==> config.mk <==
export PLATFORM = asap7
export DESIGN_NAME = sid_reg_sequencer
export DESIGN_NICKNAME = d
export VERILOG_FILES = /design/src/rtl/sid_seq_pkg.sv /design/src/rtl/sid_seq_fifo.sv /design/src/rtl/sid_reg_sequencer.sv
export SDC_FILE = /design/constraint.sdc
export NUM_CORES = 1
export LEC_CHECK = 0
export BUFFER_PORTS_ARGS = -buffer_cell BUFx2_ASAP7_75t_R
export CAP_MARGIN = 0
export CORE_AREA = 1 1 23.2 19
export CORNER = TC
export DETAILED_ROUTE_END_ITERATION = 12
export DIE_AREA = 0 0 24.2 20
export PLACE_DENSITY = 0.81
export SYNTH_ARGS = -nofsm -noshare
export SYNTH_HDL_FRONTEND = slang
export SYNTH_SLANG_ARGS = --single-unit
==> constraint.sdc <==
# times in ps, capacitances in fF
create_clock -name clk -period 570 [get_ports clk]
set_input_delay 114 -clock clk [delete_from_list [all_inputs] [get_ports clk]]
set_output_delay 114 -clock clk [all_outputs]
set_load 2 [all_outputs]
==> src/rtl/sid_seq_pkg.sv <==
// Shared types and register map for the SID register-write sequencer.
// Field widths here fix the bus shape; the WAIT count width is a top-level parameter.
package sid_seq_pkg;

  localparam int VOICE_W = 2;
  localparam int ADDR_W  = 3;
  localparam int DATA_W  = 8;

  typedef enum logic {
    OP_WRITE = 1'b0,
    OP_WAIT  = 1'b1
  } op_t;

  typedef enum logic [2:0] {
    IDLE,
    SETUP,
    STROBE,
    HOLD,
    WAIT
  } state_t;

  // Per-voice register offsets
  localparam logic [ADDR_W-1:0] FREQ_LO = 3'd0;
  localparam logic [ADDR_W-1:0] FREQ_HI = 3'd1;
  localparam logic [ADDR_W-1:0] PW_LO   = 3'd2;
  localparam logic [ADDR_W-1:0] PW_HI   = 3'd3;
  localparam logic [ADDR_W-1:0] ATK     = 3'd4;
  localparam logic [ADDR_W-1:0] SUS     = 3'd5;
  localparam logic [ADDR_W-1:0] WAV     = 3'd6;

  // Filter/volume bank, addressed through voice slot VOICE_FILT
  localparam logic [VOICE_W-1:0] VOICE_FILT = 2'd3;
  localparam logic [ADDR_W-1:0]  FC_LO      = 3'd0;
  localparam logic [ADDR_W-1:0]  FC_HI      = 3'd1;
  localparam logic [ADDR_W-1:0]  RES_FILT   = 3'd2;
  localparam logic [ADDR_W-1:0]  MODE_VOL   = 3'd3;

endpackage

==> src/rtl/sid_seq_fifo.sv <==
// Synchronous show-ahead FIFO, pop data valid whenever not empty; push/pop same cycle keeps level.
// Caller must not push when full or pop when empty; clear empties it in one cycle.
module sid_seq_fifo #(
  parameter int WIDTH = 8,
  parameter int DEPTH = 8
) (
  input  logic                     clk,
  input  logic                     rst,
  input  logic                     push,
  input  logic [WIDTH-1:0]         push_dat,
  input  logic                     pop,
  input  logic                     clear,
  output logic [WIDTH-1:0]         pop_dat,
  output logic                     full,
  output logic                     empty,
  output logic [$clog2(DEPTH):0]   level
);

  localparam int AW = $clog2(DEPTH);

  logic [WIDTH-1:0] mem [DEPTH];
  logic [AW-1:0]    wr_ptr;
  logic [AW-1:0]    rd_ptr;

  assign pop_dat = mem[rd_ptr];
  assign full    = (level == (AW+1)'(DEPTH));
  assign empty   = (level == '0);

  // Storage needs no reset; occupancy is tracked by the pointers and level.
  always_ff @(posedge clk) begin
    if (push) mem[wr_ptr] <= push_dat;
  end

  always_ff @(posedge clk or posedge rst) begin
    if (rst) begin
      wr_ptr <= '0;
      rd_ptr <= '0;
      level  <= '0;
    end else if (clear) begin
      wr_ptr <= '0;
      rd_ptr <= '0;
      level  <= '0;
    end else begin
      if (push) wr_ptr <= wr_ptr + AW'(1);
      if (pop)  rd_ptr <= rd_ptr + AW'(1);
      case ({push, pop})
        2'b10:   level <= level + (AW+1)'(1);
        2'b01:   level <= level - (AW+1)'(1);
        default: level <= level;
      endcase
    end
  end

endmodule

==> src/rtl/sid_reg_sequencer.sv <==
// Replays queued WRITE/WAIT commands onto the SID register bus: 4 cycles per WRITE (IDLE/SETUP/STROBE/HOLD),
// first strobe 3 cycles after push; cmd_ready drops when full or flushing. SID_SEQ_TICK_PRESCALE_EN makes WAIT count TICK_DIV-cycle ticks.
module sid_reg_sequencer
  import sid_seq_pkg::*;
#(
  parameter int FIFO_DEPTH = 8,
  parameter int WAIT_W     = 24,
  parameter int TICK_DIV   = 12000
) (
  input  logic                          clk,
  input  logic                          rst,
  input  logic                          cmd_valid,
  output logic                          cmd_ready,
  input  logic                          cmd_op,
  input  logic [1:0]                    cmd_voice,
  input  logic [2:0]                    cmd_addr,
  input  logic [7:0]                    cmd_data,
  input  logic [WAIT_W-1:0]             cmd_wait,
  input  logic                          flush,
  output logic [1:0]                    bus_voice,
  output logic [2:0]                    bus_addr,
  output logic [7:0]                    bus_data,
  output logic                          bus_we,
  output logic                          busy,
  output logic [$clog2(FIFO_DEPTH):0]   level
);

  typedef struct packed {
    op_t                 op;
    logic [VOICE_W-1:0]  voice;
    logic [ADDR_W-1:0]   addr;
    logic [DATA_W-1:0]   data;
    logic [WAIT_W-1:0]   wait_n;
  } cmd_t;

  localparam int CMD_W = $bits(cmd_t);

  if (TICK_DIV < 1) begin : g_bad_tick_div
    $error("TICK_DIV must be at least 1");
  end
  if (FIFO_DEPTH < 2 || (FIFO_DEPTH & (FIFO_DEPTH - 1)) != 0) begin : g_bad_depth
    $error("FIFO_DEPTH must be a power of two, at least 2");
  end

  state_t            state;
  logic [WAIT_W-1:0] cnt;
  cmd_t              push_cmd;
  cmd_t              head;
  logic [CMD_W-1:0]  head_raw;
  logic              full;
  logic              empty;
  logic              push;
  logic              pop;
  logic              tick;

  assign push_cmd = '{op: op_t'(cmd_op), voice: cmd_voice, addr: cmd_addr,
                      data: cmd_data, wait_n: cmd_wait};
  assign head     = cmd_t'(head_raw);

  assign cmd_ready = !full && !flush;
  assign push      = cmd_valid && cmd_ready;
  // A flush in IDLE discards the head rather than executing it.
  assign pop       = (state == IDLE) && !empty && !flush;
  assign busy      = (state != IDLE) || !empty;

  sid_seq_fifo #(
    .WIDTH (CMD_W),
    .DEPTH (FIFO_DEPTH)
  ) u_fifo (
    .clk      (clk),
    .rst      (rst),
    .push     (push),
    .push_dat (push_cmd),
    .pop      (pop),
    .clear    (flush),
    .pop_dat  (head_raw),
    .full     (full),
    .empty    (empty),
    .level    (level)
  );

`ifdef SID_SEQ_TICK_PRESCALE_EN
  localparam int PW = (TICK_DIV > 1) ? $clog2(TICK_DIV) : 1;

  logic [PW-1:0] presc;

  assign tick = (presc == PW'(TICK_DIV - 1));

  // Held at 0 outside WAIT so the first tick lands TICK_DIV cycles after entry.
  always_ff @(posedge clk or posedge rst) begin
    if (rst)                 presc <= '0;
    else if (state != WAIT)  presc <= '0;
    else if (tick)           presc <= '0;
    else                     presc <= presc + PW'(1);
  end
`else
  assign tick = 1'b1;
`endif

  always_ff @(posedge clk or posedge rst) begin
    if (rst) begin
      state     <= IDLE;
      cnt       <= '0;
      bus_voice <= '0;
      bus_addr  <= '0;
      bus_data  <= '0;
      bus_we    <= 1'b0;
    end else begin
      case (state)
        IDLE: begin
          if (pop) begin
            if (head.op == OP_WRITE) begin
              bus_voice <= head.voice;
              bus_addr  <= head.addr;
              bus_data  <= head.data;
              state     <= SETUP;
            end else if (head.wait_n != '0) begin
              cnt   <= head.wait_n;
              state <= WAIT;
            end
          end
        end
        SETUP: begin
          bus_we <= 1'b1;
          state  <= STROBE;
        end
        STROBE: begin
          bus_we <= 1'b0;
          state  <= HOLD;
        end
        HOLD: state <= IDLE;
        WAIT: begin
          if (flush) begin
            cnt   <= '0;
            state <= IDLE;
          end else if (tick) begin
            cnt <= cnt - WAIT_W'(1);
            if (cnt == WAIT_W'(1)) state <= IDLE;
          end
        end
        default: state <= IDLE;
      endcase
    end
  end

endmodule

==> asap7_excerpts/config.mk <==
# Some lines of asap7/config.mk
# The design's config.mk overrides what is set with ?=.
export DONT_USE_CELLS          = *x1p*_ASAP7* *xp*_ASAP7*
export DONT_USE_CELLS          += SDF* ICG*
export IO_PLACER_H             ?= M4
export IO_PLACER_V             ?= M5
export PLACE_DENSITY ?= 0.60
export MIN_ROUTING_LAYER       ?= M2
export MIN_CLK_ROUTING_LAYER   ?= M4
export MAX_ROUTING_LAYER       ?= M7
==> asap7_excerpts/tech.lef <==
# Some lines of asap7/lef/asap7_tech_1x_201209.lef
LAYER M2
  TYPE ROUTING ;
  DIRECTION HORIZONTAL ;
  WIDTH 0.018 ;
  PITCH 0.045 0.036 ;
END M2
LAYER M3
  TYPE ROUTING ;
  DIRECTION VERTICAL ;
  PITCH 0.036 ;
  WIDTH 0.018 ;
END M3
LAYER M4
  TYPE ROUTING ;
  DIRECTION HORIZONTAL ;
  PITCH 0.048 ;
  WIDTH 0.024 ;
END M4
LAYER M5
  TYPE ROUTING ;
  DIRECTION VERTICAL ;
  PITCH 0.048 ;
  WIDTH 0.024 ;
END M5
LAYER M6
  TYPE ROUTING ;
  DIRECTION HORIZONTAL ;
  PITCH 0.064 ;
  WIDTH 0.032 ;
END M6
LAYER M7
  TYPE ROUTING ;
  DIRECTION VERTICAL ;
  PITCH 0.064 ;
  WIDTH 0.032 ;
  TYPE ROUTING ;
  DIRECTION VERTICAL ;
END M7
# Some lines of asap7/lef/asap7sc7p5t_28_R_1x_220121a.lef
SITE asap7sc7p5t
  CLASS CORE ;
  SIZE 0.054 BY 0.270 ;
END asap7sc7p5t
==> asap7_excerpts/setRC.tcl <==
# Some lines of asap7/setRC.tcl
# Resistance in kohm and capacitance in fF, per um of wire. Final timing uses extracted values instead.
set_layer_rc -layer M2 -resistance 4.62311E-02 -capacitance 1.84542E-01
set_layer_rc -layer M3 -resistance 3.63251E-02 -capacitance 1.53955E-01
set_layer_rc -layer M4 -resistance 2.03083E-02 -capacitance 1.89434E-01
set_layer_rc -layer M5 -resistance 1.93005E-02 -capacitance 1.71593E-01
set_layer_rc -layer M6 -resistance 1.18619E-02 -capacitance 1.76146E-01
set_layer_rc -layer M7 -resistance 1.25311E-02 -capacitance 1.47030E-01
set_wire_rc -signal -resistance 3.23151E-02 -capacitance 1.73323E-01
set_wire_rc -clock -resistance 5.13971E-02 -capacitance 1.44549E-01
==> asap7_excerpts/cells.lib <==
/* Parts of the Liberty data used for synthesis and timing (excerpt, values as in the source). It
   holds, for a selection of cell families, the type with the most instances after synthesis of run
   1. It also covers part of the worst setup path after layout of run 1. Delay tables are given for
   some arcs of that path, cut to the rows and columns near its slews and loads. Of an arc's
   conditions, only those that set its delay on the path are kept. All files have the units and
   conditions of the first. Everything else is left out. */
/* asap7/lib/NLDM/asap7sc7p5t_AO_RVT_TT_nldm_211120.lib.gz */
library (asap7sc7p5t_AO_RVT_TT_nldm_211120) {
  delay_model : table_lookup;
  capacitive_load_unit (1,ff);
  leakage_power_unit : "1pW";
  time_unit : "1ps";
  voltage_unit : "1V";
  nom_temperature : 25;
  nom_voltage : 0.7;
  operating_conditions (PVT_0P7V_25C) {
    process : 1;
    temperature : 25;
    voltage : 0.7;
  }
  cell (AO21x1_ASAP7_75t_R) {
    area : 0.08748;
    leakage_power () {
      value : 121.333;
    }
    pin (Y) {
      direction : output;
      function : "(A1 * A2) + (B)";
      max_capacitance : 46.08;
    }
    pin (A1) {
      direction : input;
      capacitance : 0.556025;
    }
    pin (A2) {
      direction : input;
      capacitance : 0.57002;
    }
    pin (B) {
      direction : input;
      capacitance : 0.570737;
    }
  }
}
/* asap7/lib/NLDM/asap7sc7p5t_INVBUF_RVT_TT_nldm_220122.lib.gz */
library (asap7sc7p5t_INVBUF_RVT_TT_nldm_211120) {
  lu_table_template (delay_template_7x7_x1) {
    variable_1 : input_net_transition;
    variable_2 : total_output_net_capacitance;
  }
  cell (BUFx12f_ASAP7_75t_R) {
    area : 0.26244;
    pin (Y) {
      direction : output;
      function : "A";
      max_capacitance : 368.64;
      timing () {
        related_pin : "A";
        timing_sense : positive_unate;
        timing_type : combinational;
        cell_fall (delay_template_7x7_x1) {
          index_1 ("40, 80, 160");
          index_2 ("92.16, 184.32, 368.64");
          values ( \
            "54.4568, 80.5981, 132.747", \
            "63.2443, 89.4197, 141.538", \
            "75.4442, 101.596, 153.748" \
          );
        }
      }
    }
    pin (A) {
      direction : input;
      capacitance : 2.34288;
    }
  }
  cell (BUFx3_ASAP7_75t_R) {
    area : 0.08748;
    pin (Y) {
      direction : output;
      function : "A";
      max_capacitance : 92.16;
      timing () {
        related_pin : "A";
        timing_sense : positive_unate;
        timing_type : combinational;
        cell_fall (delay_template_7x7_x1) {
          index_1 ("20, 40, 80");
          index_2 ("5.76, 11.52");
          values ( \
            "27.9728, 34.4761", \
            "34.4179, 41.1153", \
            "43.3931, 50.3196" \
          );
        }
      }
    }
    pin (A) {
      direction : input;
      capacitance : 0.62959;
    }
  }
  cell (INVx1_ASAP7_75t_R) {
    area : 0.04374;
    leakage_power () {
      value : 51.1588;
    }
    pin (Y) {
      direction : output;
      function : "!A";
      max_capacitance : 46.08;
    }
    pin (A) {
      direction : input;
      capacitance : 0.619928;
    }
  }
}
/* asap7/lib/NLDM/asap7sc7p5t_OA_RVT_TT_nldm_211120.lib.gz */
library (asap7sc7p5t_OA_RVT_TT_nldm_211120) {
  lu_table_template (delay_template_7x7_x1) {
    variable_1 : input_net_transition;
    variable_2 : total_output_net_capacitance;
  }
  cell (OA211x2_ASAP7_75t_R) {
    area : 0.11664;
    pin (Y) {
      direction : output;
      function : "(A1 * B * C) + (A2 * B * C)";
      max_capacitance : 92.16;
      timing () {
        related_pin : "A1";
        timing_sense : positive_unate;
        timing_type : combinational;
        cell_fall (delay_template_7x7_x1) {
          index_1 ("80, 160, 320");
          index_2 ("1.44, 2.88");
          values ( \
            "48.3965, 52.5205", \
            "60.8467, 65.2466", \
            "79.1542, 84.0003" \
          );
        }
      }
      timing () {
        related_pin : "C";
        timing_sense : positive_unate;
        timing_type : combinational;
        when : "(A1 * A2 * B)";
        cell_fall (delay_template_7x7_x1) {
          index_1 ("20, 40");
          index_2 ("1.44, 2.88");
          values ( \
            "42.104, 46.1781", \
            "49.774, 53.8421" \
          );
        }
      }
    }
    pin (A1) {
      direction : input;
      capacitance : 0.488092;
    }
    pin (A2) {
      direction : input;
      capacitance : 0.516908;
    }
    pin (B) {
      direction : input;
      capacitance : 0.393812;
    }
    pin (C) {
      direction : input;
      capacitance : 0.404454;
    }
  }
  cell (OAI22x1_ASAP7_75t_R) {
    area : 0.1458;
    pin (Y) {
      direction : output;
      function : "(!A1 * !A2) + (!B1 * !B2)";
      max_capacitance : 46.08;
      timing () {
        related_pin : "B1";
        timing_sense : negative_unate;
        timing_type : combinational;
        when : "(A1 * A2 * !B2)";
        cell_rise (delay_template_7x7_x1) {
          index_1 ("5, 10, 20, 40");
          index_2 ("0.72, 1.44, 2.88");
          values ( \
            "12.1589, 14.997, 20.6218", \
            "13.4976, 16.3431, 21.9972", \
            "16.0716, 18.9829, 24.6691", \
            "20.0724, 23.5159, 29.8229" \
          );
        }
      }
    }
    pin (A1) {
      direction : input;
      capacitance : 1.07027;
    }
    pin (A2) {
      direction : input;
      capacitance : 1.2082;
    }
    pin (B1) {
      direction : input;
      capacitance : 0.978748;
    }
    pin (B2) {
      direction : input;
      capacitance : 1.12179;
    }
  }
}
/* asap7/lib/NLDM/asap7sc7p5t_SEQ_RVT_TT_nldm_220123.lib */
library (asap7sc7p5t_SEQ_RVT_TT_nldm_220123) {
  lu_table_template (delay_template_7x7) {
    variable_1 : input_net_transition;
    variable_2 : total_output_net_capacitance;
  }
  cell (DFFASRHQNx1_ASAP7_75t_R) {
    area : 0.37908;
    pin (QN) {
      direction : output;
      function : "IQN";
      max_capacitance : 46.08;
      timing () {
        related_pin : "CLK";
        timing_sense : non_unate;
        timing_type : rising_edge;
        cell_fall (delay_template_7x7) {
          index_1 ("10, 20");
          index_2 ("1.44, 2.88, 5.76, 11.52");
          values ( \
            "59.8579, 68.9454, 82.3745, 103.994", \
            "63.2169, 72.3062, 85.7377, 107.359" \
          );
        }
      }
    }
    pin (CLK) {
      direction : input;
      capacitance : 0.462899;
    }
    pin (D) {
      direction : input;
      capacitance : 0.561679;
    }
    pin (RESETN) {
      direction : input;
      capacitance : 0.73979;
    }
    pin (SETN) {
      direction : input;
      capacitance : 1.07945;
    }
    ff (IQN,IQNN) {
      clear : "!SETN";
      clocked_on : "CLK";
      next_state : "!D";
      preset : "!RESETN";
    }
  }
  cell (DFFHQNx1_ASAP7_75t_R) {
    area : 0.2916;
    leakage_power () {
      value : 229.737;
    }
    pin (QN) {
      direction : output;
      function : "IQN";
      max_capacitance : 46.08;
    }
    pin (CLK) {
      direction : input;
      capacitance : 0.474736;
    }
    pin (D) {
      direction : input;
      capacitance : 0.558822;
    }
    ff (IQN,IQNN) {
      clocked_on : "CLK";
      next_state : "!D";
    }
  }
}
/* asap7/lib/NLDM/asap7sc7p5t_SIMPLE_RVT_TT_nldm_211120.lib.gz */
library (asap7sc7p5t_SIMPLE_RVT_TT_nldm_211120) {
  lu_table_template (delay_template_7x7_x1) {
    variable_1 : input_net_transition;
    variable_2 : total_output_net_capacitance;
  }
  cell (NAND2x1_ASAP7_75t_R) {
    area : 0.08748;
    leakage_power () {
      value : 91.2355;
    }
    pin (Y) {
      direction : output;
      function : "(!A) + (!B)";
      max_capacitance : 46.08;
    }
    pin (A) {
      direction : input;
      capacitance : 0.990183;
    }
    pin (B) {
      direction : input;
      capacitance : 0.990331;
    }
  }
  cell (NOR2x1_ASAP7_75t_R) {
    area : 0.08748;
    leakage_power () {
      value : 82.0628;
    }
    pin (Y) {
      direction : output;
      function : "(!A * !B)";
      max_capacitance : 46.08;
    }
    pin (A) {
      direction : input;
      capacitance : 1.00136;
    }
    pin (B) {
      direction : input;
      capacitance : 1.01718;
    }
  }
  cell (OR4x1_ASAP7_75t_R) {
    area : 0.10206;
    pin (Y) {
      direction : output;
      function : "(A) + (B) + (C) + (D)";
      max_capacitance : 46.08;
      timing () {
        related_pin : "D";
        timing_sense : positive_unate;
        timing_type : combinational;
        cell_fall (delay_template_7x7_x1) {
          index_1 ("10, 20, 40");
          index_2 ("1.44, 2.88, 5.76");
          values ( \
            "41.7428, 48.3407, 59.393", \
            "43.6281, 50.2253, 61.2706", \
            "47.0284, 53.5922, 64.6341" \
          );
        }
      }
    }
    pin (A) {
      direction : input;
      capacitance : 0.596175;
    }
    pin (B) {
      direction : input;
      capacitance : 0.551855;
    }
    pin (C) {
      direction : input;
      capacitance : 0.547777;
    }
    pin (D) {
      direction : input;
      capacitance : 0.567232;
    }
  }
}
### Use of the excerpt's cells after synthesis of run 1

Cells by type
* AO21x1: number 324, total area 28.344 um^2
* NOR2x1: number 310, total area 27.119 um^2
* DFFHQNx1: number 304, total area 88.646 um^2
* NAND2x1: number 202, total area 17.671 um^2
* INVx1: number 142, total area 6.211 um^2
* OA211x2: number 111, total area 12.947 um^2
* DFFASRHQNx1: number 51, total area 19.333 um^2
* OAI22x1: number 16, total area 2.333 um^2
* OR4x1: number 16, total area 1.633 um^2
* BUFx3: number 12, total area 1.050 um^2
* BUFx12f: number 2, total area 0.525 um^2
* other types (27): number 361, total area 35.371 um^2
* total: number 1851, total area 241.182 um^2

### Cell delays on the worst setup path of the routed design of run 1

Loads are pin plus wire capacitance. Wire resistance can move a delay away from a plain table lookup.

* kind: reg2reg
* launch clock arrival: 91.4 ps

Arc by arc
* DFFASRHQNx1: arc CLK to QN, edges rise to fall, wire delay to the input 0.0 ps, input slew 18.4 ps, fanout 2, load capacitance 4.79 fF, cell delay 80.5 ps, output arrival 171.9 ps
* BUFx12f: arc A to Y, edges fall to fall, wire delay to the input 0.3 ps, input slew 53.1 ps, fanout 132, load capacitance 120.58 fF, cell delay 37.1 ps, output arrival 209.3 ps
* OA211x2: arc A1 to Y, edges fall to fall, wire delay to the input 81.8 ps, input slew 257.2 ps, fanout 1, load capacitance 0.76 fF, cell delay 69.8 ps, output arrival 360.8 ps
* OR4x1: arc D to Y, edges fall to fall, wire delay to the input 0.1 ps, input slew 17.4 ps, fanout 2, load capacitance 2.07 fF, cell delay 45.8 ps, output arrival 406.7 ps
* OR5x1: arc D to Y, edges fall to fall, wire delay to the input 0.4 ps, input slew 24.2 ps, fanout 1, load capacitance 0.76 fF, cell delay 48.8 ps, output arrival 456.0 ps
* OR5x1: arc C to Y, edges fall to fall, wire delay to the input 0.1 ps, input slew 16.2 ps, fanout 11, load capacitance 6.94 fF, cell delay 72.9 ps, output arrival 528.9 ps
* BUFx3: arc A to Y, edges fall to fall, wire delay to the input 0.5 ps, input slew 60.7 ps, fanout 15, load capacitance 9.63 fF, cell delay 42.8 ps, output arrival 572.2 ps
* OA211x2: arc C to Y, edges fall to fall, wire delay to the input 2.5 ps, input slew 30.3 ps, fanout 1, load capacitance 1.15 fF, cell delay 45.2 ps, output arrival 620.0 ps
* OAI22x1: arc B1 to Y, edges fall to rise, wire delay to the input 0.1 ps, input slew 15.5 ps, fanout 1, load capacitance 0.76 fF, cell delay 15.1 ps, output arrival 635.1 ps

* arrival time: 635.2 ps
* data required time: 633.5 ps
* setup slack: -1.7 ps

==> results of run 1 <==
placed cells by master, fill, tap and decap left out, types with 12 or more instances in the layout:
| cell | count |
|---|---|
| OAI22x1 | 16 |
| BUFx16f | 16 |
| BUFx3 | 13 |
| AO33x2 | 24 |
| DFFHQNx1 | 304 |
| AND2x2 | 20 |
| AO21x1 | 324 |
| AND3x1 | 35 |
| DFFASRHQNx1 | 51 |
| INVx1 | 141 |
| NAND2x1 | 202 |
| AOI21x1 | 39 |
| OR4x1 | 16 |
| NOR2x1 | 310 |
| BUFx2 | 67 |
| OAI21x1 | 12 |
| OA21x2 | 14 |
| OR3x1 | 36 |
| OA211x2 | 111 |
| TIEHIx1 | 51 |
stage by stage:
step / TNS, ps / total power (uW)
after floorplan: 0 / 2150
after global placement: 0 / 2240
after detailed placement: 0 / 2250
after CTS: 0 / 2790
after global routing: 0 / 2880
final: -1.68 / 2800
routing by layer:
layer,vias to the layer above,GRT usage
M1,6204,-
M2,8650,0.297
M3,1093,0.210
M4,107,0.0331
M5,0,0.0196
M6,0,0
M7,-,0
final timing paths:
check,startpoint,to,cells past startpoint
setup / recovery,u_fifo.rd_ptr[0],cnt[4],8
hold / removal,cmd_wait[8],u_fifo.mem[4][8],2
setup reg to reg,u_fifo.rd_ptr[0],cnt[4],8
hold reg to reg,bus_addr[0],bus_addr[0],1
max in group asynchronous,rst,bus_data[1],2
min in group asynchronous,rst,bus_we,2
area by class of cell:
cell class              count  area share
inverters                 145      0.0256
clock inverters             2    0.000982
multi-input cells        1215       0.459
well taps                 132      0.0153
flip-flops and latches    355       0.428
tie cells                  51     0.00884
clock buffers              32      0.0322
repair buffers             86      0.0302
worst register-to-register path: stages, from the launching register on:
cell and delay (ps):
DFFASRHQNx1 81, BUFx12f 37, OA211x2 152, OR4x1 46, OR5x1 49, OR5x1 73
BUFx3 43, OA211x2 48, OAI22x1 15
registers in the layout, indices dropped and copies added, names as in the netlist:
| signal | flops |
|---|---|
| state | 3 |
| u_fifo.rd_ptr | 3 |
| u_fifo.level | 4 |
| u_fifo.mem | 304 |
| bus_addr | 3 |
| u_fifo.wr_ptr | 3 |
| cnt | 24 |
| bus_we | 1 |
| bus_voice | 2 |
| bus_data | 8 |
logic make-up after synthesis:
family                     count (synthesis)  synth area share
adders and majority gates                  1          0.000846
AOI/OAI and AO/OA                        559             0.236
xor gates and xnor gates                   9           0.00598
DFF                                      355             0.448
other                                      1          0.000181
and+or+nand+nor                          646             0.237
buffers and inverters                    280            0.0717
power by group through the flow:
stage	clock network, uW	registers [uW]	logic, uW
after floorplan	0	1260	884
after global placement	0	1290	952
after detailed placement	0	1290	965
after CTS	557	1270	969
after global routing	578	1280	1020
final	555	1270	978
repair_timing:
item	CTS	global route
resized for setup	0	1
setup endpoints to repair	0	1
hold buffers	0	0
==> reports/qor_table.md, run 1 <==
| Step | Metric | Value |
|:---|:---|:---|
| run status | Result of the run | complete, but fails checks |
| run status | Violations in the final reports | negative setup slack |
| cts | Maximum number of buffers from clock root to sink | 3 |
| cts | Clock net sink count | 355 |
| yosys | FFs w/ async S/R, synth | 0.144 |
| power and ir drop | Power density over cell area | 11,100 nW/um^2 |
| critical path | Cell chain of the critical path | BUFx12f -> OA211x2 -> OR4x1 -> OR5x1 -> OR5x1 -> BUFx3 -> OA211x2 -> OAI22x1 |
| placed design | Inst Count DP | 1,984 |
| yosys | Post-synth top area cell | DFFHQNx1 |
| placed design | Routability-driven placement congestion ratio | 0.566 |
| drt | DRC marker count from the first detailed-route iteration | 552 |
| power and ir drop | Reg power frac | 0.453 |
| cts | Register clock-pin slew on the reported worst setup and hold paths | 20 ps |
| run | Reported max-cap violation count | 0 |
| drt | Routed Antenna Nets | 0 |
| yosys | Top cells by instance count after synthesis | AO21x1, NOR2x1, DFFHQNx1 |
| cts | Inserted Clock Buffers | 19 |
| global route | Total global routing track utilization | 0.114 |
| cts | Number of setup buffers added after CTS | 0 |
| critical path | Biggest cell delay along the critical path | 81 ps |
| critical path | Data required time at the worst endpoint | 634 ps |
| power and ir drop | Internal power | 1900 uW |
| drt | Number of DRC violations after detailed routing | 0 |
| placed design | Dpl cell area | 244 um^2 |
| timing | Slew at the pin closest to its max-slew limit | 274 ps |
| floorplan | Core region area | 395 um^2 |
| floorplan | Vert. Die Dim | 20 um |
| timing | Number of failing setup endpoints in the final timing report | 1 |
| power and ir drop | Clock group share of total power | 0.198 |
| cts | Buffer type at the clock tree root | BUFx8 |
| global route | Total overflow reported by the global router | 0 |
| global route | Global-route wire length before repair | 7.32 mm |
| timing | Final critical-path setup slack | -1.68 ps |
| power and ir drop | Switching share of total power | 0.323 |
| min path | Path type of the worst min-delay path | input port to register |
| drt | Detailed-routing iteration count for the pre-antenna-repair pass | 6 |
| critical path | Category of the worst setup path launch point | register |
| floorplan | Initial core utilization | 0.611 |
| yosys | Most used flip-flop cell after synthesis | DFFHQNx1 |
| placed design | Pre-CTS WS | 57.0 ps |
| yosys | Yosys warns | 1 |
| yosys | Sequential share of the synthesized area | 0.448 |
| timing | Final worst clock skew | 11.2 ps |
| critical path | Kind of critical path | register to register |
| drt | M3 wire length | 2.08 mm |
| floorplan | Die area | 484 um^2 |
| layout | Syn-to-layout area delta | 4.65% |
| layout | Storage element area | 108 um^2 |
| power and ir drop | Total leakage power | 0.208 uW |
| floorplan | Ports placed on the boundary | 62 |
| timing | Final Cycle Share | 1.00 |
| drt | WL M2 | 1.80 mm |
| critical path | Worst-case register-to-register setup slack | -2 ps |
| timing | Worst Hold Slack | 50.6 ps |
| power and ir drop | Net load switching power | 905 uW |
| layout | Post-Layout Inst Area | 252 um^2 |
| critical path | Slowest library cell on the worst path | DFFASRHQNx1 |
| timing | Worst relative slew slack | 0.142 |
| layout | Number of inserted diodes | 0 |
| layout | Number of fillers in the final layout | 1,982 |
| layout | Count of nets after finishing | 1,916 |
| placed design | Number of port buffers | 61 |
| power and ir drop | Combinational fraction of design power | 0.349 |
| drt | Vias per Instance | 7.96 |
| layout | Layout cell share with drive strength beyond 1 | 0.167 |
| critical path | Arrival time at the worst endpoint | 635 ps |
| drt | Total number of vias | 16,100 |
| timing | Min Clock Period, post-route | 572 ps |
| cts | Number of H-tree branching levels | 1 |
| yosys | Top cell type's share of synthesized area | 0.368 |
| critical path | Kind of cell with the highest combined delay on the critical path | simple AND/OR/NAND/NOR gates |
| floorplan | Number of placement rows | 66 |
| layout | Post-route non-filler standard cell count | 2,018 |
| yosys | Syn Area/Cell | 0.130 um^2 |
| yosys | Synthesized netlist cell count | 1,851 |
| layout | Util after Layout | 0.640 |
| critical path | Peak fanout along the critical path | 132 |
| drt | Total length of routed M4 wires | 612 um |
| drt | Drt wl/cell | 2.28 um |
| yosys | Most area-consuming cells after synthesis | DFFHQNx1, AO21x1, NOR2x1 |
| power and ir drop | Peak supply drop | 5.47 mV |
| critical path | Number of buffers and inverters on the critical path | 2 |
| cts | TritonCTS clock tree | built |
| yosys | Post-synthesis instance area | 241 um^2 |
| layout | Footprint of the multi-input gates | 116 um^2 |
| drt | Routed wire length | 4.61 mm |
| yosys | Number of flip-flops and latches in the synthesized netlist | 355 |
| timing | Setup repair after global routing missed its margin | no |
| timing | Fin. max-slew vios | 0 |
| global route | Number of global-route vias before repair | 14,200 |
| placed design | HPWL Detailed | 2.81 mm |
| timing | Number of hold violations in the final report | 0 |
| drt | Top routing layer used | M5 |
| critical path | Worst Setup End Kind | register |
| global route | Pin count of the biggest net entering global routing | 133 |
| floorplan | Horizontal die dimension | 24.2 um |
| yosys | Number of distinct library cells after synthesis | 38 |
| cts | Clock insertion delay at the later pin of the skew report | 94 ps |
| timing | Achievable Freq | 1.75 GHz |
| yosys | Library cell with the highest instance count after synthesis | AO21x1 |
Note: power is estimated with default switching activity, not from simulation.
==> run 2, diff against run 1 <==
CTS_BUF_LIST = BUFx16f_ASAP7_75t_R   (was not set)
==> run 2 against run 1 <==
The flow now finishes without violations. Clock power shrank 4.7%. Sequential power hardly changed. Setup slack better by 2.7 ps. First-iteration DRC count shrank 11%. Die area unchanged. Non-clock buffer count unchanged. Maximum frequency grew 0.48%. Final cell count unchanged. Sequential share of layout area is 0.11 points higher. Largest cell class unchanged. Largest power group unchanged.
==> reports/qor_table.md, run 2 (same netlist as run 1, synthesis figures left out) <==
| Step | Metric | Value | Delta |
|:---|:---|:---|:---|
| timing | Final Cycle Share | 0.998 | was 1.00 |
| drt | Drt wl/cell | 2.27 um | was 2.28 um |
| critical path | CP Launch Point | u_fifo.rd_ptr[0] | unchanged |
| placed design | Number of port buffers | 61 | unchanged |
| cts | Inserted Clock Buffers | 19 | unchanged |
| cts | Buffer type at the clock tree root | BUFx16f | was BUFx8 |
| timing | Slew at the pin closest to its max-slew limit | 259 ps | was 274 ps |
| run status | Result of the run | completed | was complete, but fails checks |
| drt | Routed Antenna Nets | 0 | unchanged |
| cts | Number of setup buffers added after CTS | 0 | unchanged |
| critical path | Worst Setup End Kind | register | unchanged |
| layout | Leading registers by flop count | u_fifo.mem: 304 flops, cnt: 24 flops, bus_data: 8 flops | unchanged |
| critical path | Reg-to-Reg Start | u_fifo.rd_ptr[0] | unchanged |
| layout | Count of nets after finishing | 1,916 | unchanged |
| cts | Clock net sink count | 355 | unchanged |
| layout | Leading cell types in the layout, fill and taps excluded | AO21x1, NOR2x1, DFFHQNx1, NAND2x1, INVx1 | unchanged |
| cts | Post-cts gate resize count | 0 | unchanged |
| global route | Global-route wire length before repair | 7.30 mm | was 7.32 mm |
| layout | Most common cell after layout, fill and taps aside | AO21x1 | unchanged |
| timing | Worst relative slew slack | 0.192 | was 0.142 |
| global route | Total global routing track utilization | 0.114 | about the same |
| power and ir drop | Clock group share of total power | 0.191 | was 0.198 |
| cts | Post-CTS Hold Buffers | 0 | unchanged |
| timing | Number of failing setup endpoints in the final timing report | 0 | was 1 |
| critical path | Kind of critical path | register to register | unchanged |
| power and ir drop | Net load switching power | 906 uW | was 905 uW |
| drt | DRC marker count from the first detailed-route iteration | 489 | was 552 |
| drt | Total number of vias | 16,000 | was 16,100 |
| floorplan | Ports placed on the boundary | 62 | unchanged |
| cts | Register clock-pin slew on the reported worst setup and hold paths | 18 ps | was 20 ps |
| cts | Maximum number of buffers from clock root to sink | 3 | unchanged |
| cts | TritonCTS clock tree | built | unchanged |
| layout | Syn-to-layout area delta | 4.38% | was 4.65% |
| layout | Largest register FFs | 304 | unchanged |
| critical path | Data required time at the worst endpoint | 616 ps | was 634 ps |
| power and ir drop | Internal power | 1870 uW | was 1900 uW |
| power and ir drop | Combinational fraction of design power | 0.352 | was 0.349 |
| power and ir drop | Total leakage power | 0.207 uW | was 0.208 uW |
| drt | Routed wire length | 4.58 mm | was 4.61 mm |
| layout | Storage element area | 108 um^2 | unchanged |
| critical path | Peak fanout along the critical path | 132 | unchanged |
| placed design | Routability-driven placement congestion ratio | 0.566 | unchanged |
| timing | Final critical-path setup slack | 1.03 ps | was -1.68 ps |
| global route | Number of global-route vias before repair | 14,200 | about the same |
| floorplan | Number of placement rows | 66 | unchanged |
| cts | Number of H-tree branching levels | 1 | unchanged |
| timing | Fin. max-slew vios | 0 | unchanged |
| floorplan | Initial core utilization | 0.611 | unchanged |
| drt | Number of DRC violations after detailed routing | 0 | unchanged |
| timing | Setup repair after global routing missed its margin | no | unchanged |
| layout | Layout cell share with drive strength beyond 1 | 0.164 | was 0.167 |
| drt | Vias per Instance | 7.93 | was 7.96 |
| floorplan | Core region area | 395 um^2 | unchanged |
| power and ir drop | Switching share of total power | 0.327 | was 0.323 |
| power and ir drop | Power density over cell area | 11,000 nW/um^2 | was 11,100 nW/um^2 |
| floorplan | Horizontal die dimension | 24.2 um | unchanged |
| placed design | Pre-CTS WS | 57.0 ps | unchanged |
| timing | Achievable Freq | 1.76 GHz | was 1.75 GHz |
| global route | Total overflow reported by the global router | 0 | unchanged |
| timing | Final worst clock skew | 8.35 ps | was 11.2 ps |
| run | Reported max-cap violation count | 0 | unchanged |
| critical path | Category of the worst setup path launch point | register | unchanged |
| power and ir drop | Reg power frac | 0.457 | was 0.453 |
| layout | Footprint of the multi-input gates | 116 um^2 | unchanged |
| critical path | Arrival time at the worst endpoint | 615 ps | was 635 ps |
| floorplan | Vert. Die Dim | 20 um | unchanged |
| cts | Clock insertion delay at the later pin of the skew report | 75 ps | was 94 ps |
| timing | Min Clock Period, post-route | 569 ps | was 572 ps |
| layout | Register with the most flip-flops | u_fifo.mem | unchanged |
| timing | Summed negative setup slack over all endpoints | 0 ps | was -1.68 ps |
| min path | Path type of the worst min-delay path | register to register | was input port to register |
| layout | Number of fillers in the final layout | 1,973 | was 1,982 |
| timing | Number of hold violations in the final report | 0 | unchanged |
| critical path | Endpoint of the worst setup timing path | cnt[4] | unchanged |
| global route | Pin count of the biggest net entering global routing | 133 | unchanged |
| power and ir drop | Peak supply drop | 5.42 mV | was 5.47 mV |
| drt | Detailed-routing iteration count for the pre-antenna-repair pass | 6 | unchanged |
| layout | Number of inserted diodes | 0 | unchanged |
| critical path | Worst-case register-to-register setup slack | 1 ps | was -2 ps |
| critical path | R2R Path End | cnt[4] | unchanged |
| floorplan | Die area | 484 um^2 | unchanged |
| layout | Util after Layout | 0.638 | was 0.640 |
| critical path | Worst reg2reg path depth | 8 | unchanged |
| placed design | HPWL Detailed | 2.81 mm | unchanged |
==> run 2: changes by cell type in the layout (fill, tap and decap cells not counted), moves of 2 or more <==
cell	change
BUFx16f	+6
INVx2	+4
BUFx10	-2
BUFx2	-6
INVx1	+6
BUFx8	-3
BUFx24	-3
==> run 2: routing by layer <==
layer,vias to the layer above,track usage,routed length [um]
M7,-,0,0
M6,0,0,0
M5,0,0.0181,112
M4,99,0.0327,610
M3,1080,0.210,2070
M2,8621,0.297,1790
M1,6204,-,-
==> run 2: critical path: stages (launching register included) <==
cell and delay [ps]:
DFFASRHQNx1 75, BUFx10 49, OA211x2 68, OR4x1 46, OR5x1 49, OR5x1 73
BUFx3 42, OA211x2 45, OAI22x1 15
==> run 2: per-stage QoR <==
step	total power [uW]	cell area (um^2)	std cells	hold WS, ps
after floorplan	2150	243	1901	56.1
after global routing	2850	252	2018	59.7
after CTS	2770	252	2018	58.5
final	2770	252	2018	58.8
after detailed placement	2250	244	1984	59.0
after global placement	2240	244	1984	58.3
==> run 2: area by class of cell <==
class	count	share of cell area
Clock buffer	22	0.0280
Clock inverter	12	0.00295
Inverter	145	0.0257
Multi-Input combinational cell	1215	0.460
Sequential cell	355	0.429
Tap cell	132	0.0153
Tie cell	51	0.00886
Timing Repair Buffer	86	0.0301
==> run 2: how the worst min path moves through the flow <==
stage                     depth (start not counted)            to    startpoint
after floorplan                                   1   bus_addr[0]   bus_addr[0]
after global placement                            1   bus_data[5]   bus_data[5]
after detailed placement                          1   bus_data[5]   bus_data[5]
after CTS                                         1   bus_data[5]   bus_data[5]
after global routing                              1   bus_data[7]   bus_data[7]
final                                             1  bus_voice[0]  bus_voice[0]
==> run 2: power groups by stage <==
stage          Clock [uW]  Sequential (uW)  Combinational (uW)
2_1_floorplan           0             1260                 884
3_3_place_gp            0             1290                 952
3_5_place_dp            0             1290                 965
4_1_cts               531             1270                 968
5_1_grt               552             1280                1020
6_report              529             1270                 975
==> run 3, diff against run 2 <==
SETUP_SLACK_MARGIN = 2.0   (was not set)
==> run 3 against run 2 <==
Clock skew decreased by 0.32 ps. Worst hold slack is essentially flat. Non-clock buffer count stayed put. Maximum frequency grew 1.0%.
==> reports/qor_table.md, run 3 (same netlist as run 1, synthesis figures left out) <==
| Step | Metric | Value | Delta |
|:---|:---|:---|:---|
| global route | Total overflow reported by the global router | 0 | unchanged |
| layout | Leading cell types in the layout, fill and taps excluded | AO21x1, NOR2x1, DFFHQNx1, NAND2x1, INVx1 | unchanged |
| floorplan | Die area | 484 um^2 | unchanged |
| critical path | Arrival time at the worst endpoint | 609 ps | was 615 ps |
| power and ir drop | Clock group share of total power | 0.191 | about the same |
| timing | Achievable Freq | 1.78 GHz | was 1.76 GHz |
| global route | Pin count of the biggest net entering global routing | 133 | unchanged |
| critical path | Category of the worst setup path launch point | register | unchanged |
| floorplan | Initial core utilization | 0.611 | unchanged |
| power and ir drop | Net load switching power | 907 uW | was 906 uW |
| layout | Layout cell share with drive strength beyond 1 | 0.164 | unchanged |
| drt | DRC marker count from the first detailed-route iteration | 480 | was 489 |
| layout | Leading registers by flop count | u_fifo.mem: 304 flops, cnt: 24 flops, bus_data: 8 flops | unchanged |
| critical path | Kind of critical path | register to register | unchanged |
| floorplan | Vert. Die Dim | 20 um | unchanged |
| floorplan | Core region area | 395 um^2 | unchanged |
| layout | Largest register FFs | 304 | unchanged |
| cts | Number of setup buffers added after CTS | 0 | unchanged |
| floorplan | Number of placement rows | 66 | unchanged |
| drt | Number of DRC violations after detailed routing | 0 | unchanged |
| floorplan | Horizontal die dimension | 24.2 um | unchanged |
| power and ir drop | Total leakage power | 0.207 uW | about the same |
| drt | Routed Antenna Nets | 0 | unchanged |
| drt | Detailed-routing iteration count for the pre-antenna-repair pass | 4 | was 6 |
| power and ir drop | Reg power frac | 0.457 | about the same |
| cts | TritonCTS clock tree | built | unchanged |
| placed design | Routability-driven placement congestion ratio | 0.566 | unchanged |
| drt | Vias per Instance | 7.95 | was 7.93 |
| timing | Summed negative setup slack over all endpoints | 0 ps | unchanged |
| cts | Clock net sink count | 355 | unchanged |
| min path | Path type of the worst min-delay path | register to register | unchanged |
| power and ir drop | Internal power | 1870 uW | about the same |
| global route | Total global routing track utilization | 0.114 | unchanged |
| placed design | HPWL Detailed | 2.81 mm | unchanged |
| timing | Final worst clock skew | 8.03 ps | was 8.35 ps |
| timing | Number of hold violations in the final report | 0 | unchanged |
| cts | Clock insertion delay at the later pin of the skew report | 75 ps | about the same |
| layout | Number of fillers in the final layout | 1,973 | unchanged |
| run | Reported max-cap violation count | 0 | unchanged |
| drt | Total number of vias | 16,100 | was 16,000 |
| placed design | Inst Count DP | 1,984 | unchanged |
| timing | Worst relative slew slack | 0.222 | was 0.192 |
| layout | Number of inserted diodes | 0 | unchanged |
| global route | Number of global-route vias before repair | 14,200 | unchanged |
| placed design | Number of port buffers | 61 | unchanged |
| layout | Syn-to-layout area delta | 4.41% | was 4.38% |
| cts | Number of H-tree branching levels | 1 | unchanged |
| power and ir drop | Peak supply drop | 5.50 mV | was 5.42 mV |
| critical path | Peak fanout along the critical path | 132 | unchanged |
| power and ir drop | Switching share of total power | 0.327 | about the same |
| cts | Maximum number of buffers from clock root to sink | 3 | unchanged |
| layout | Register with the most flip-flops | u_fifo.mem | unchanged |
| layout | Post-route non-filler standard cell count | 2,018 | unchanged |
| critical path | Data required time at the worst endpoint | 616 ps | about the same |
| cts | Post-CTS Hold Buffers | 0 | unchanged |
| drt | Drt wl/cell | 2.28 um | was 2.27 um |
| run status | Result of the run | completed | unchanged |
| power and ir drop | Overall power consumption | 2770 uW | about the same |
| cts | Register clock-pin slew on the reported worst setup and hold paths | 18 ps | about the same |
| cts | Buffer type at the clock tree root | BUFx16f | unchanged |
| floorplan | Ports placed on the boundary | 62 | unchanged |
| power and ir drop | Power density over cell area | 11,000 nW/um^2 | about the same |
| timing | Min Clock Period, post-route | 563 ps | was 569 ps |
| timing | Final Cycle Share | 0.988 | was 0.998 |
| layout | Most common cell after layout, fill and taps aside | AO21x1 | unchanged |
| timing | Fin. max-slew vios | 0 | unchanged |
| timing | Number of failing setup endpoints in the final timing report | 0 | unchanged |
| layout | Count of nets after finishing | 1,916 | unchanged |
| drt | Routed wire length | 4.60 mm | was 4.58 mm |
| cts | Inserted Clock Buffers | 19 | unchanged |
| power and ir drop | Combinational fraction of design power | 0.352 | about the same |
| global route | Global-route wire length before repair | 7.30 mm | unchanged |
| timing | Slew at the pin closest to its max-slew limit | 249 ps | was 259 ps |
| timing | Setup repair after global routing missed its margin | no | unchanged |
| critical path | Worst Setup End Kind | register | unchanged |
-- run 3: changes by cell type in the layout (fill, tap and decap cells not counted) --
cell,delta
BUFx12f,+1
BUFx10,-1
-- run 3: power groups by stage --
stage	clock, uW	combinational [uW]	sequential (uW)
floorplan	0	884	1260
global placement	0	952	1290
detailed placement	0	965	1290
CTS	531	968	1270
global route	552	1020	1280
finish	529	976	1270
-- run 3: worst paths after layout --
check / start / end / slack [ps] / depth (start not counted)
setup reg to reg: u_fifo.rd_ptr[0] / cnt[4] / 7 / 8
hold / removal: bus_voice[0] / bus_voice[0] / 59 / 1
setup / recovery: u_fifo.rd_ptr[0] / cnt[4] / 7 / 8
hold reg to reg: bus_voice[0] / bus_voice[0] / 59 / 1
max in group asynchronous: rst / bus_data[1] / 421 / 2
min in group asynchronous: rst / bus_we / 90 / 2
-- run 3: what timing repair did --
| action | in CTS | in global routing |
|---|---|---|
| endpoints found under the setup margin | 0 | 1 |
| hold endpoints to repair | 0 | 0 |
| resized for setup | 0 | 1 |
-- run 3: stage by stage --
stage,utilization,hold WS (ps),cell area (um^2),setup WS (ps)
6_report,0.638,58.8,252,6.71
5_1_grt,0.638,59.7,252,6.75
4_1_cts,0.638,58.5,252,47.8
3_5_place_dp,0.618,59.0,244,57.0
3_3_place_gp,0.618,58.3,244,63.4
2_1_floorplan,-,56.1,243,138
-- run 3: critical path, stage by stage, from the launching register on --
cell and delay, ps:
DFFASRHQNx1 80, BUFx12f 41, OA211x2 66, OR4x1 46, OR5x1 49, OR5x1 73
BUFx3 42, OA211x2 46, OAI22x1 15
-- run 3: layout make-up --
class | count | area [um^2] | share of cell area
repair buffers | 86 | 7.63 | 0.0303
flip-flops and latches | 355 | 108 | 0.429
inverters | 145 | 6.46 | 0.0256
clock buffers | 22 | 7.06 | 0.0280
clock inverters | 12 | 0.744 | 0.00295
tie cells | 51 | 2.23 | 0.00886
multi-input cells | 1215 | 116 | 0.460
well taps | 132 | 3.85 | 0.0153
-- run 3: metal layers --
metal / vias up / GRT usage / routed length, um
M5: 0 / 0.0181 / 112
M4: 103 / 0.0327 / 599
M1: 6204 / - / -
M3: 1107 / 0.210 / 2080
M7: - / 0 / 0
M6: 0 / 0 / 0
M2: 8639 / 0.297 / 1810
